File: config.mk
export PLATFORM = asap7
export DESIGN_NAME = spi_slave_rx
export DESIGN_NICKNAME = d
export VERILOG_FILES = /design/src/rtl/spi_pkg.sv /design/src/rtl/spi_sync.sv /design/src/rtl/spi_slave_rx.sv
export SDC_FILE = /design/constraint.sdc
export NUM_CORES = 1
export LEC_CHECK = 0
export BUFFER_PORTS_ARGS = -buffer_cell BUFx3_ASAP7_75t_R
export CAP_MARGIN = 0
export CORE_MARGIN = 1.5
export CORE_UTILIZATION = 25
export CORNER = TC
export DETAILED_ROUTE_END_ITERATION = 6
export GPL_ROUTABILITY_DRIVEN = 0
export GPL_TIMING_DRIVEN = 0
export PLACE_DENSITY = 0.43
export REMOVE_ABC_BUFFERS = 1
export SLEW_MARGIN = 40
export SYNTH_ARGS = -nofsm -noshare
export SYNTH_HDL_FRONTEND = slang
export SYNTH_SLANG_ARGS = --single-unit
File: constraint.sdc
# times in ps, capacitances in fF
create_clock -name clk -period 250 [get_ports clk]
set_input_delay 37.5 -clock clk [delete_from_list [all_inputs] [get_ports clk]]
set_output_delay 37.5 -clock clk [all_outputs]
set_load 2 [all_outputs]
File: src/rtl/spi_pkg.sv
// rtl/spi_pkg.sv - shared SPI constants and receiver state encoding
package spi_pkg;

    localparam int SPI_DATA_W = 12;

    typedef enum logic [1:0] {
        IDLE  = 2'd0,
        SHIFT = 2'd1,
        LOAD  = 2'd2
    } spi_rx_state_e;

endpackage

File: src/rtl/spi_sync.sv
// rtl/spi_sync.sv - multi-flop synchroniser for one asynchronous input bit
module spi_sync #(
    parameter int   STAGES  = 2,
    parameter logic RST_VAL = 1'b0
) (
    input  logic clk,
    input  logic rst,
    input  logic d,
    output logic q
);

    logic [STAGES-1:0] ff;

    always_ff @(posedge clk or posedge rst) begin
        if (rst) begin
            ff <= {STAGES{RST_VAL}};
        end else begin
            ff[0] <= d;
            for (int i = 1; i < STAGES; i++) begin
                ff[i] <= ff[i-1];
            end
        end
    end

    assign q = ff[STAGES-1];

endmodule

File: src/rtl/spi_slave_rx.sv
// rtl/spi_slave_rx.sv - SPI slave receiver, LSB first, one-word output buffer
// Optional abort pulse output enabled by macro SPI_SLAVE_FRAME_ERR_EN.
module spi_slave_rx
    import spi_pkg::*;
#(
    parameter int DATA_W      = SPI_DATA_W,
    parameter int SYNC_STAGES = 2
) (
    input  logic              clk,
    input  logic              rst,
    input  logic              sclk,
    input  logic              cs,
    input  logic              mosi,
    output logic [DATA_W-1:0] dout,
    output logic              dout_valid,
    input  logic              dout_ready,
`ifdef SPI_SLAVE_FRAME_ERR_EN
    output logic              frame_err,
`endif
    output logic              overrun
);

    localparam int CNT_W = (DATA_W > 1) ? $clog2(DATA_W) : 1;

    logic sclk_s, cs_s, mosi_s;
    logic sclk_d, cs_d, mosi_d;
    logic sclk_rise;
    logic cs_fall;
    logic last_bit;

    spi_rx_state_e state, state_nxt;
    logic [CNT_W-1:0]  cnt;
    logic [DATA_W-1:0] shift;

    spi_sync #(.STAGES(SYNC_STAGES), .RST_VAL(1'b0)) u_sync_sclk (
        .clk (clk), .rst (rst), .d (sclk), .q (sclk_s)
    );

    spi_sync #(.STAGES(SYNC_STAGES), .RST_VAL(1'b1)) u_sync_cs (
        .clk (clk), .rst (rst), .d (cs), .q (cs_s)
    );

    spi_sync #(.STAGES(SYNC_STAGES), .RST_VAL(1'b0)) u_sync_mosi (
        .clk (clk), .rst (rst), .d (mosi), .q (mosi_s)
    );

    // The rise pulse is registered, so mosi_d is the sample aligned with it.
    always_ff @(posedge clk or posedge rst) begin
        if (rst) begin
            sclk_d    <= 1'b0;
            cs_d      <= 1'b1;
            mosi_d    <= 1'b0;
            sclk_rise <= 1'b0;
        end else begin
            sclk_d    <= sclk_s;
            cs_d      <= cs_s;
            mosi_d    <= mosi_s;
            sclk_rise <= sclk_s & ~sclk_d & ~cs_s;
        end
    end

    assign cs_fall  = cs_d & ~cs_s;
    assign last_bit = sclk_rise && (cnt == CNT_W'(DATA_W - 1));

    always_ff @(posedge clk or posedge rst) begin
        if (rst) begin
            state <= IDLE;
        end else begin
            state <= state_nxt;
        end
    end

    // cs_fall needs cs_d high, so a cs held low after LOAD cannot re-arm.
    always_comb begin
        state_nxt = state;
        case (state)
            IDLE: begin
                if (cs_fall) begin
                    state_nxt = SHIFT;
                end
            end
            SHIFT: begin
                if (last_bit) begin
                    state_nxt = LOAD;
                end else if (cs_s) begin
                    state_nxt = IDLE;
                end
            end
            LOAD: begin
                state_nxt = IDLE;
            end
            default: begin
                state_nxt = IDLE;
            end
        endcase
    end

    always_ff @(posedge clk or posedge rst) begin
        if (rst) begin
            cnt        <= '0;
            shift      <= '0;
            dout       <= '0;
            dout_valid <= 1'b0;
            overrun    <= 1'b0;
        end else begin
            if (state == IDLE && cs_fall) begin
                cnt <= '0;
            end else if (state == SHIFT && sclk_rise) begin
                shift[cnt] <= mosi_d;
                cnt        <= cnt + CNT_W'(1);
            end

            // A load wins over consumption: the buffer is refilled, never emptied.
            if (state == LOAD) begin
                dout       <= shift;
                dout_valid <= 1'b1;
                if (dout_valid && !dout_ready) begin
                    overrun <= 1'b1;
                end
            end else if (dout_valid && dout_ready) begin
                dout_valid <= 1'b0;
            end
        end
    end

`ifdef SPI_SLAVE_FRAME_ERR_EN
    logic abort;

    assign abort = (state == SHIFT) && cs_s && !last_bit;

    always_ff @(posedge clk or posedge rst) begin
        if (rst) begin
            frame_err <= 1'b0;
        end else begin
            frame_err <= abort;
        end
    end
`endif

endmodule

==> impl_metrics.toml, run 1 <==
[status]
status = "finished, final reports clean"

[floorplan]
ios = 20
core_um2 = 106
start_util = 0.254
die_x_um = 13.4
fp-row-count = 38
fp.dieH_um = 13.4
die_area_um2 = 180

[timing]
fmax_mhz = 4230
period_needed_ps = 236
fin_hold_ws_ps = 4.37
setup-tns-final_ps = 0
timing.final.crit_share = 0.945
rsz0062_at_grt = "no"
hold_violations = 0
skew_ps = 4.39
worstMarginPinSlew_ps = 112
setup_slack_ps = 13.8
maxSlewViolCount = 0
setup_viol = 0
slew_headroom = 0.650

[worst_setup_path]
critPathTopFamily = "flip-flops"
reg2reg_setup_slack_ps = 14
critPathMaxStageDelay_ps = 99
worstRegToRegCells = 4
crit_fanout = 9
cp.required_ps = 284
r2r-end = "cnt[2]"
path_buf_inv = 0
crit_arrival_ps = 270
worstReg2RegStart = "sclk_rise"
slowest_stage = "DFFASRHQNx1"
start_kind = "flip-flop"
crit_path_end_kind = "flip-flop"
path_class = "reg -> reg"
crit_chain = "NOR2x2 -> AND4x1 -> AO21x1 -> AOI21x1"

[worst_hold_path]
holdPathEnd = "dout_valid"
hold_depth = 3
timing.hold.worst.start = "dout_ready"
hp-class = "in -> reg"

[yosys]
synth-simple-area-share = 0.205
synth_compound_area_frac = 0.131
synth-seq-area-share = 0.588
ys_types = 22
synthCells = 172
yosysWarnings = 1
synth-seq-cells = 42
synth_xor_area_frac = 0
avgSynthCellArea_um2 = 0.157
synth_area_um2 = 27.1
synth_comb_area_leader = "simple AND/OR/NAND/NOR gates"
synthAdderAreaFrac = 0

[global_route]
grt_max_degree = 25
overflow = 0
grt_pass1_wl_um = 787
gr-usage-all-layers = 0.0337
grt_pass1_vias = 1613

[detailed_routing]
wl_um = 475
dr.pass1.iters = 2
ant_nets = 0
dr.first_iter.drc_count = 60
vias_per_cell = 5.37
post-route-drc-count = 0
num_vias = 1741
wl_per_cell_um = 1.47

[finish]
final_core_util = 0.321
antenna_cells = 0
fillCellCount = 530
drive_gt1_frac = 0.270
seq_area_um2 = 15.9
multiInputGateArea_um2 = 9.11
syn2layout_area_growth_pct = 26.3
nNetsFinal = 254

[power_and_ir_drop]
intPower_w = 0.000174
switching_share = 0.337
irDropWorstVdd_mv = 1.95
p_clk_frac = 0.337
seqPwrFrac = 0.523
cellLeakagePower_nw = 25.0
p_switching_w = 0.0000886
comb_power_share = 0.140
p_per_area_nw_per_um2 = 7690

[clocking]
cts_tree = "built"
cts-root-buf = "BUFx2"
cts_made_buffers = 5
cts.sinks = 42
cts_buffer_depth = 2
clk_latency_ps = 53
htree_num_levels = 2
path_clk_slew_ps = 35

[placement]
io_buffers = 19
dpl.hpwl_um = 341
place_worst_setup_slack_ps = -19.9

[run]
max_cap_violations = 0
[cells in the mapped netlist (all sizes together)]
cell type	count	share of area
DFFASRHQN	42	0.59
INV	31	0.051
NAND2	17	0.055
OA21	16	0.060
AOI21	11	0.047
OR4	8	0.030
AND2	7	0.025
AND4	7	0.026
AND3	6	0.019
AO21	6	0.019
BUF	6	0.022
NOR2	5	0.018
AND5	4	0.017
OR3	3	0.0097
OAI21	1	0.0043
OR5	1	0.0043
TIEHI	1	0.0016
[worst max path at each step]
stage,start,to,cells after the start
finish,sclk_rise,cnt[2],4
global route,state[0],dout[7],3
CTS,state[1],dout[7],4
detailed placement,cnt[0],shift[7],4
global placement,rst,u_sync_cs.ff[0],2
floorplan,cnt[0],cnt[3],4
[power by group through the flow]
stage | clock [W] | sequential (W) | combinational (W)
5_1_grt | 0.0000971 | 0.000138 | 0.0000394
6_report | 0.0000887 | 0.000137 | 0.0000369
4_1_cts | 0.0000925 | 0.000138 | 0.0000356
3_5_place_dp | 0 | 0.000144 | 0.0000306
3_3_place_gp | 0 | 0.000144 | 0.0000278
2_1_floorplan | 0 | 0.000143 | 0.0000234
[worst register-to-register path: stages (launching register included)]
cell	delay (ps)
DFFASRHQNx1	99
NOR2x2	31
AND4x1	38
AO21x1	34
AOI21x1	15
[layout make-up]
| cell class | instances | area share |
|---|---|---|
| Sequential cell | 42 | 0.466 |
| Multi-Input combinational cell | 92 | 0.267 |
| Timing Repair Buffer | 34 | 0.0930 |
| Tap cell | 76 | 0.0648 |
| Tie cell | 42 | 0.0538 |
| Inverter | 31 | 0.0410 |
| Clock buffer | 7 | 0.0149 |
[per-layer routing]
layer	wire (µm)	up-vias	track usage
M1	-	674	-
M2	206	987	0.0746
M3	232	64	0.0679
M4	28	16	0.0130
M5	7	0	0.00817
M6	0	0	0
M7	0	-	0
[metrics by stage]
stage	cells	power, W	cell area [µm²]
after floorplan	207	0.000166	28.3
after global placement	302	0.000172	32.1
after detailed placement	304	0.000175	32.6
after CTS	320	0.000266	33.8
after global routing	324	0.000274	34.2
final	324	0.000263	34.2
[repair_timing]
| item | CTS | global route |
|---|---|---|
| pin swaps | 0 | 0 |
| hold buffers | 8 | 0 |
| endpoints found under the setup margin | 6 | 10 |
| setup buffers | 1 | 4 |
| hold endpoints to repair | 9 | 0 |
| gates resized for setup | 0 | 0 |
[cell usage in the layout (no fill, tap or decap)]
cell / Yosys / final
AND2x2: 6 / 6
AND2x4: 1 / 1
AND3x1: 6 / 6
AND4x1: 7 / 7
AND5x1: 4 / 4
AO21x1: 6 / 6
AOI21x1: 11 / 11
BUFx12: 0 / 1
BUFx12f: 0 / 1
BUFx2: 3 / 15
BUFx3: 1 / 24
DFFASRHQNx1: 42 / 42
INVx1: 30 / 29
INVx2: 0 / 1
INVx3: 1 / 1
NAND2x1: 17 / 17
NOR2x1: 4 / 4
NOR2x2: 1 / 1
OA21x2: 16 / 16
OAI21x1: 1 / 1
OR3x1: 3 / 3
OR4x1: 8 / 8
OR5x1: 1 / 1
TIEHIx1: 1 / 42
[logic make-up (layout without fill, tap and decap cells)]
logic type | Yosys count | in the layout
other cells | 1 | 42
compound gates | 34 | 34
buf+inv | 37 | 72
simple gates | 58 | 58
flops | 42 | 42
[sequential cells by signal, summed over array words and instances (netlist names)]
| signal | flops |
|---|---|
| cnt | 4 |
| overrun | 1 |
| dout | 12 |
| u_sync_cs.ff | 2 |
| sclk_rise | 1 |
| sclk_d | 1 |
| cs_d | 1 |
| u_sync_mosi.ff | 2 |
| mosi_d | 1 |
| shift | 12 |
| u_sync_sclk.ff | 2 |
| dout_valid | 1 |
| state | 2 |
Power figures use the tool's default switching activity.
==> inputs of run 2 (changes only) <==
--- a/config.mk
+++ b/config.mk
@@ -13,7 +13,7 @@
 export DETAILED_ROUTE_END_ITERATION = 6
 export GPL_ROUTABILITY_DRIVEN = 0
 export GPL_TIMING_DRIVEN = 0
-export PLACE_DENSITY = 0.43
+export PLACE_DENSITY = 0.45
 export REMOVE_ABC_BUFFERS = 1
 export SLEW_MARGIN = 40
 export SYNTH_ARGS = -nofsm -noshare
==> constraint.sdc (replaced) <==
# times in ps, capacitances in fF
create_clock -name clk -period 200 [get_ports clk]
set_input_delay 30 -clock clk [delete_from_list [all_inputs] [get_ports clk]]
set_output_delay 30 -clock clk [all_outputs]
set_load 0.5 [all_outputs]
==> impl_metrics.toml, run 2 (synthesized netlist as in run 1, its figures left out) <==
[status]
status = "complete, but fails checks"
violations = "negative setup slack"

[worst_setup_path]
path_class = "reg -> reg"
crit_fanout = 3
crit_path_end_kind = "flip-flop"
r2r-end = "shift[11]"
start_kind = "flip-flop"
worstReg2RegStart = "cnt[1]"
cp.required_ps = 239
crit_arrival_ps = 252
reg2reg_setup_slack_ps = -14
worstRegToRegCells = 4

[timing]
rsz0062_at_grt = "yes"
fin_hold_ws_ps = 8.97
skew_ps = 5.19
setup-tns-final_ps = -69.3
period_needed_ps = 214
setup_slack_ps = -13.7
setup_viol = 10
hold_violations = 0
maxSlewViolCount = 0
fmax_mhz = 4680
worstMarginPinSlew_ps = 98.9
slew_headroom = 0.691
timing.final.crit_share = 1.07

[finish]
mostFrequentLayoutCells = "DFFASRHQNx1 (42), TIEHIx1 (42), BUFx3 (32), INVx1 (26), BUFx2 (18)"
antenna_cells = 0
fin_area_um2 = 36.5
multiInputGateArea_um2 = 9.59
fillCellCount = 520
nNetsFinal = 270
reg.largest.list = "dout x12, shift x12, cnt x4"
stdcell_count = 341
seq_area_um2 = 15.9
syn2layout_area_growth_pct = 35.0
drive_gt1_frac = 0.351

[detailed_routing]
dr.pass1.iters = 2
ant_nets = 0
vias_per_cell = 5.33
num_vias = 1816
dr.first_iter.drc_count = 28
wl_um = 483
wl_per_cell_um = 1.42
post-route-drc-count = 0

[placement]
io_buffers = 19
dpl.hpwl_um = 338
dp_cells = 304
place_worst_setup_slack_ps = -68.1
placed_area_um2 = 32.6

[power_and_ir_drop]
p_clk_frac = 0.405
switching_share = 0.306
comb_power_share = 0.152
cellLeakagePower_nw = 29.2
intPower_w = 0.000266
p_switching_w = 0.000117
seqPwrFrac = 0.443
irDropWorstVdd_mv = 2.75
p_per_area_nw_per_um2 = 10500

[global_route]
grt_use_m2 = 0.0825
overflow = 0
gr-usage-all-layers = 0.0355
grt_max_degree = 25
grt_pass1_wl_um = 831
m3_usage = 0.0683
grt_pass1_vias = 1718
m4_usage = 0.0110
grt.busiest_layer = "M2"

[floorplan]
die_area_um2 = 180
fp-row-count = 38
ios = 20
start_util = 0.254
die_x_um = 13.4
core_um2 = 106
fp.dieH_um = 13.4

[clocking]
htree_num_levels = 2
cts_buffer_depth = 2
clk_latency_ps = 55
cts_made_buffers = 5
cts.sinks = 42
cts-root-buf = "BUFx2"
path_clk_slew_ps = 39
cts_tree = "built"

[worst_hold_path]
hp-class = "in -> async"

[run]
max_cap_violations = 0
[run 2: cell types whose count changed in the layout (fill, tap and decap cells not counted), moves of 2 or more]
cell     before  now
BUFx3        24   32
INVx2         1    4
NAND2x1      17   15
AND4x1        7    5
AND2x2        6    4
BUFx2        15   18
BUFx8         0    3
BUFx6f        0    3
INVx1        29   26
NAND2x2       0    2
AND4x2        0    2
[run 2: layout make-up]
cell class	count	share of cell area
Inverter	31	0.0395
Tie cell	42	0.0503
Sequential cell	42	0.436
Clock buffer	8	0.0244
Timing Repair Buffer	50	0.127
Multi-Input combinational cell	92	0.263
Tap cell	76	0.0607
[run 2: worst max-delay path by stage]
stage	from	end	slack (ps)	cells past startpoint
2_1_floorplan	cnt[0]	cnt[3]	-40	4
3_3_place_gp	cnt[0]	shift[7]	-68	4
3_5_place_dp	cnt[0]	shift[7]	-68	4
4_1_cts	cnt[1]	shift[11]	-14	4
5_1_grt	cnt[1]	shift[11]	-18	4
6_report	cnt[1]	shift[11]	-14	4
[run 2: worst max-delay path, cell delays in order, from the launching register on]
cell,delay [ps]
DFFASRHQNx1,78
BUFx3,28
OR5x1,49
OA21x2,30
AOI21x1,12
[run 2: what timing repair did]
action / 4_1_cts / 5_1_grt
hold buffers: 12 / 0
resized for setup: 10 / 5
setup buffers: 13 / 3
setup endpoints to repair: 31 / 22
cloned: 1 / 0
hold endpoints to repair: 16 / 0
pin swaps: 6 / 15
[run 2: metrics by stage]
stage	total power, W	utilization
2_1_floorplan	0.000208	-
5_1_grt	0.000399	0.343
3_5_place_dp	0.000218	0.306
3_3_place_gp	0.000215	0.302
4_1_cts	0.000385	0.339
6_report	0.000383	0.343
[run 2: layer usage]
layer / vias up / routed length [µm]
M1: 707 / -
M2: 1035 / 215
M3: 56 / 232
M4: 18 / 23
M5: 0 / 12
M6: 0 / 0
M7: - / 0
[run 2: power groups by stage]
stage / Combinational, W / Sequential [W] / Clock, W
final: 0.0000581 / 0.000170 / 0.000155
after global routing: 0.0000619 / 0.000170 / 0.000167
after CTS: 0.0000555 / 0.000170 / 0.000160
after detailed placement: 0.0000378 / 0.000180 / 0
after global placement: 0.0000347 / 0.000180 / 0
after floorplan: 0.0000293 / 0.000179 / 0
==> inputs of run 3 (changes only) <==
--- a/config.mk
+++ b/config.mk
@@ -5,11 +5,12 @@
 export SDC_FILE = /design/constraint.sdc
 export NUM_CORES = 1
 export LEC_CHECK = 0
-export BUFFER_PORTS_ARGS = -buffer_cell BUFx3_ASAP7_75t_R
+export BUFFER_PORTS_ARGS = -buffer_cell BUFx4_ASAP7_75t_R
 export CAP_MARGIN = 0
 export CORE_MARGIN = 1.5
 export CORE_UTILIZATION = 25
 export CORNER = TC
+export CTS_BUF_LIST = BUFx4_ASAP7_75t_R BUFx8_ASAP7_75t_R BUFx16f_ASAP7_75t_R
 export DETAILED_ROUTE_END_ITERATION = 6
 export GPL_ROUTABILITY_DRIVEN = 0
 export GPL_TIMING_DRIVEN = 0
==> impl_metrics.toml, run 3 (synthesized netlist as in run 1, its figures left out) <==
[status]
status = "complete, but fails checks"
violations = "negative setup slack"

[worst_setup_path]
critPathTopFamily = "simple AND/OR/NAND/NOR gates"
r2r-end = "shift[5]"
crit_path_end_kind = "flip-flop"
path_buf_inv = 1
crit_chain = "INVx1 -> OR3x1 -> OR4x1 -> AOI21x1"
slowest_stage = "DFFASRHQNx1"
worstReg2RegStart = "cnt[1]"
reg2reg_setup_slack_ps = -12
worstRegToRegCells = 4
crit_arrival_ps = 251
cp.required_ps = 239
crit_fanout = 5
start_kind = "flip-flop"
path_class = "reg -> reg"
critPathMaxStageDelay_ps = 70

[floorplan]
ios = 20
core_um2 = 106
fp.dieH_um = 13.4
die_x_um = 13.4
start_util = 0.254
fp-row-count = 38
die_area_um2 = 180

[finish]
syn2layout_area_growth_pct = 32.7
stdcell_count = 333
reg.largest.list = "dout x12, shift x12, cnt x4"
mostFrequentLayoutCells = "DFFASRHQNx1 (42), TIEHIx1 (42), INVx1 (28), BUFx4 (26)"
final_core_util = 0.337
nNetsFinal = 263
drive_gt1_frac = 0.311
antenna_cells = 0

[timing]
maxSlewViolCount = 0
slew_headroom = 0.678
setup_viol = 9
fmax_mhz = 4720
skew_ps = 3.07
timing.final.crit_share = 1.06
period_needed_ps = 212
rsz0062_at_grt = "yes"
fin_hold_ws_ps = 2.69
worstMarginPinSlew_ps = 103
hold_violations = 0
setup_slack_ps = -12.1

[detailed_routing]
num_vias = 1784
vias_per_cell = 5.36
ant_nets = 0
post-route-drc-count = 0
dr.pass1.iters = 3
dr.first_iter.drc_count = 28
wl_um = 484
wl_per_cell_um = 1.45

[global_route]
grt_pass1_wl_um = 817
overflow = 0
gr-usage-all-layers = 0.0350
grt_pass1_vias = 1671
grt_max_degree = 25

[placement]
dpl.hpwl_um = 341
dp_cells = 304
io_buffers = 19

[worst_hold_path]
hp-class = "in -> async"

[power_and_ir_drop]
p_per_area_nw_per_um2 = 10100
comb_power_share = 0.145
p_switching_w = 0.000112
cellLeakagePower_nw = 28.4
intPower_w = 0.000250
p_clk_frac = 0.383
irDropWorstVdd_mv = 3.17
seqPwrFrac = 0.472
switching_share = 0.310

[clocking]
cts_buffer_depth = 2
cts.sinks = 42
cts_made_buffers = 5
clk_latency_ps = 56
htree_num_levels = 2
cts_tree = "built"
path_clk_slew_ps = 23
cts-root-buf = "BUFx4"

[run]
max_cap_violations = 0
-- run 3: cell types whose count changed in the layout (fill, tap and decap cells not counted), moves of 2 or more --
cell,previous run,this run
BUFx4,0,26
BUFx2,18,7
INVx1,26,28
BUFx8,3,0
INVx2,4,2
BUFx3,32,13
-- run 3: layout make-up --
type,count,area (µm²)
fillers,548,70.5
flip-flops and latches,42,15.9
multi-input cells,92,9.48
repair buffers,43,4.32
well taps,76,2.22
tie cells,42,1.84
inverters,31,1.41
clock buffers,7,0.714
-- run 3: per-layer routing --
layer | up-vias | routed length, µm | global-route usage
M1 | 692 | - | -
M2 | 1022 | 211 | 0.0816
M3 | 53 | 235 | 0.0667
M4 | 17 | 26 | 0.0132
M5 | 0 | 12 | 0.00975
M6 | 0 | 0 | 0
M7 | - | 0 | 0
-- run 3: worst reg2reg max path, delay by kind of cell (launching register included) --
kind                   cells  stage delay [ps]
AND/OR/NAND/NOR            2               86
flip-flops                 1               70
buffers and inverters      1               26
AO/OA/AOI/OAI              1               14
-- run 3: worst max-delay path by stage --
stage / startpoint / endpoint / slack (ps) / depth (start not counted)
after global placement: rst / cs_d / -72 / 2
after global routing: cnt[1] / shift[5] / -18 / 4
after CTS: cnt[0] / shift[11] / -11 / 4
final: cnt[1] / shift[5] / -12 / 4
after detailed placement: cnt[0] / shift[7] / -67 / 4
after floorplan: cnt[0] / cnt[3] / -40 / 4
-- run 3: what timing repair did --
action                     CTS  global route
hold endpoints to repair    14             0
pin swaps                    3             6
gates cloned                 0             0
hold buffers                 7             0
setup endpoints to repair   31            15
gates resized for setup      3             4
setup buffers               14             1
-- run 3: power groups by stage --
stage          Sequential, W  Combinational, W  Clock [W]
6_report            0.000171         0.0000525   0.000139
5_1_grt             0.000172         0.0000562   0.000151
4_1_cts             0.000171         0.0000520   0.000145
3_5_place_dp        0.000180         0.0000382          0
3_3_place_gp        0.000180         0.0000351          0
2_1_floorplan       0.000179         0.0000293          0
-- run 3: per-stage QoR --
stage,TNS [ps],instance area [µm²],total power (W),setup WS [ps]
finish,-76.1,35.9,0.000362,-12.1
global route,-142,35.9,0.000378,-18.5
detailed placement,-1106,32.9,0.000218,-66.9
global placement,-1330,32.4,0.000215,-72.1
floorplan,-479,28.3,0.000208,-39.9
CTS,-61.6,35.5,0.000368,-11.2
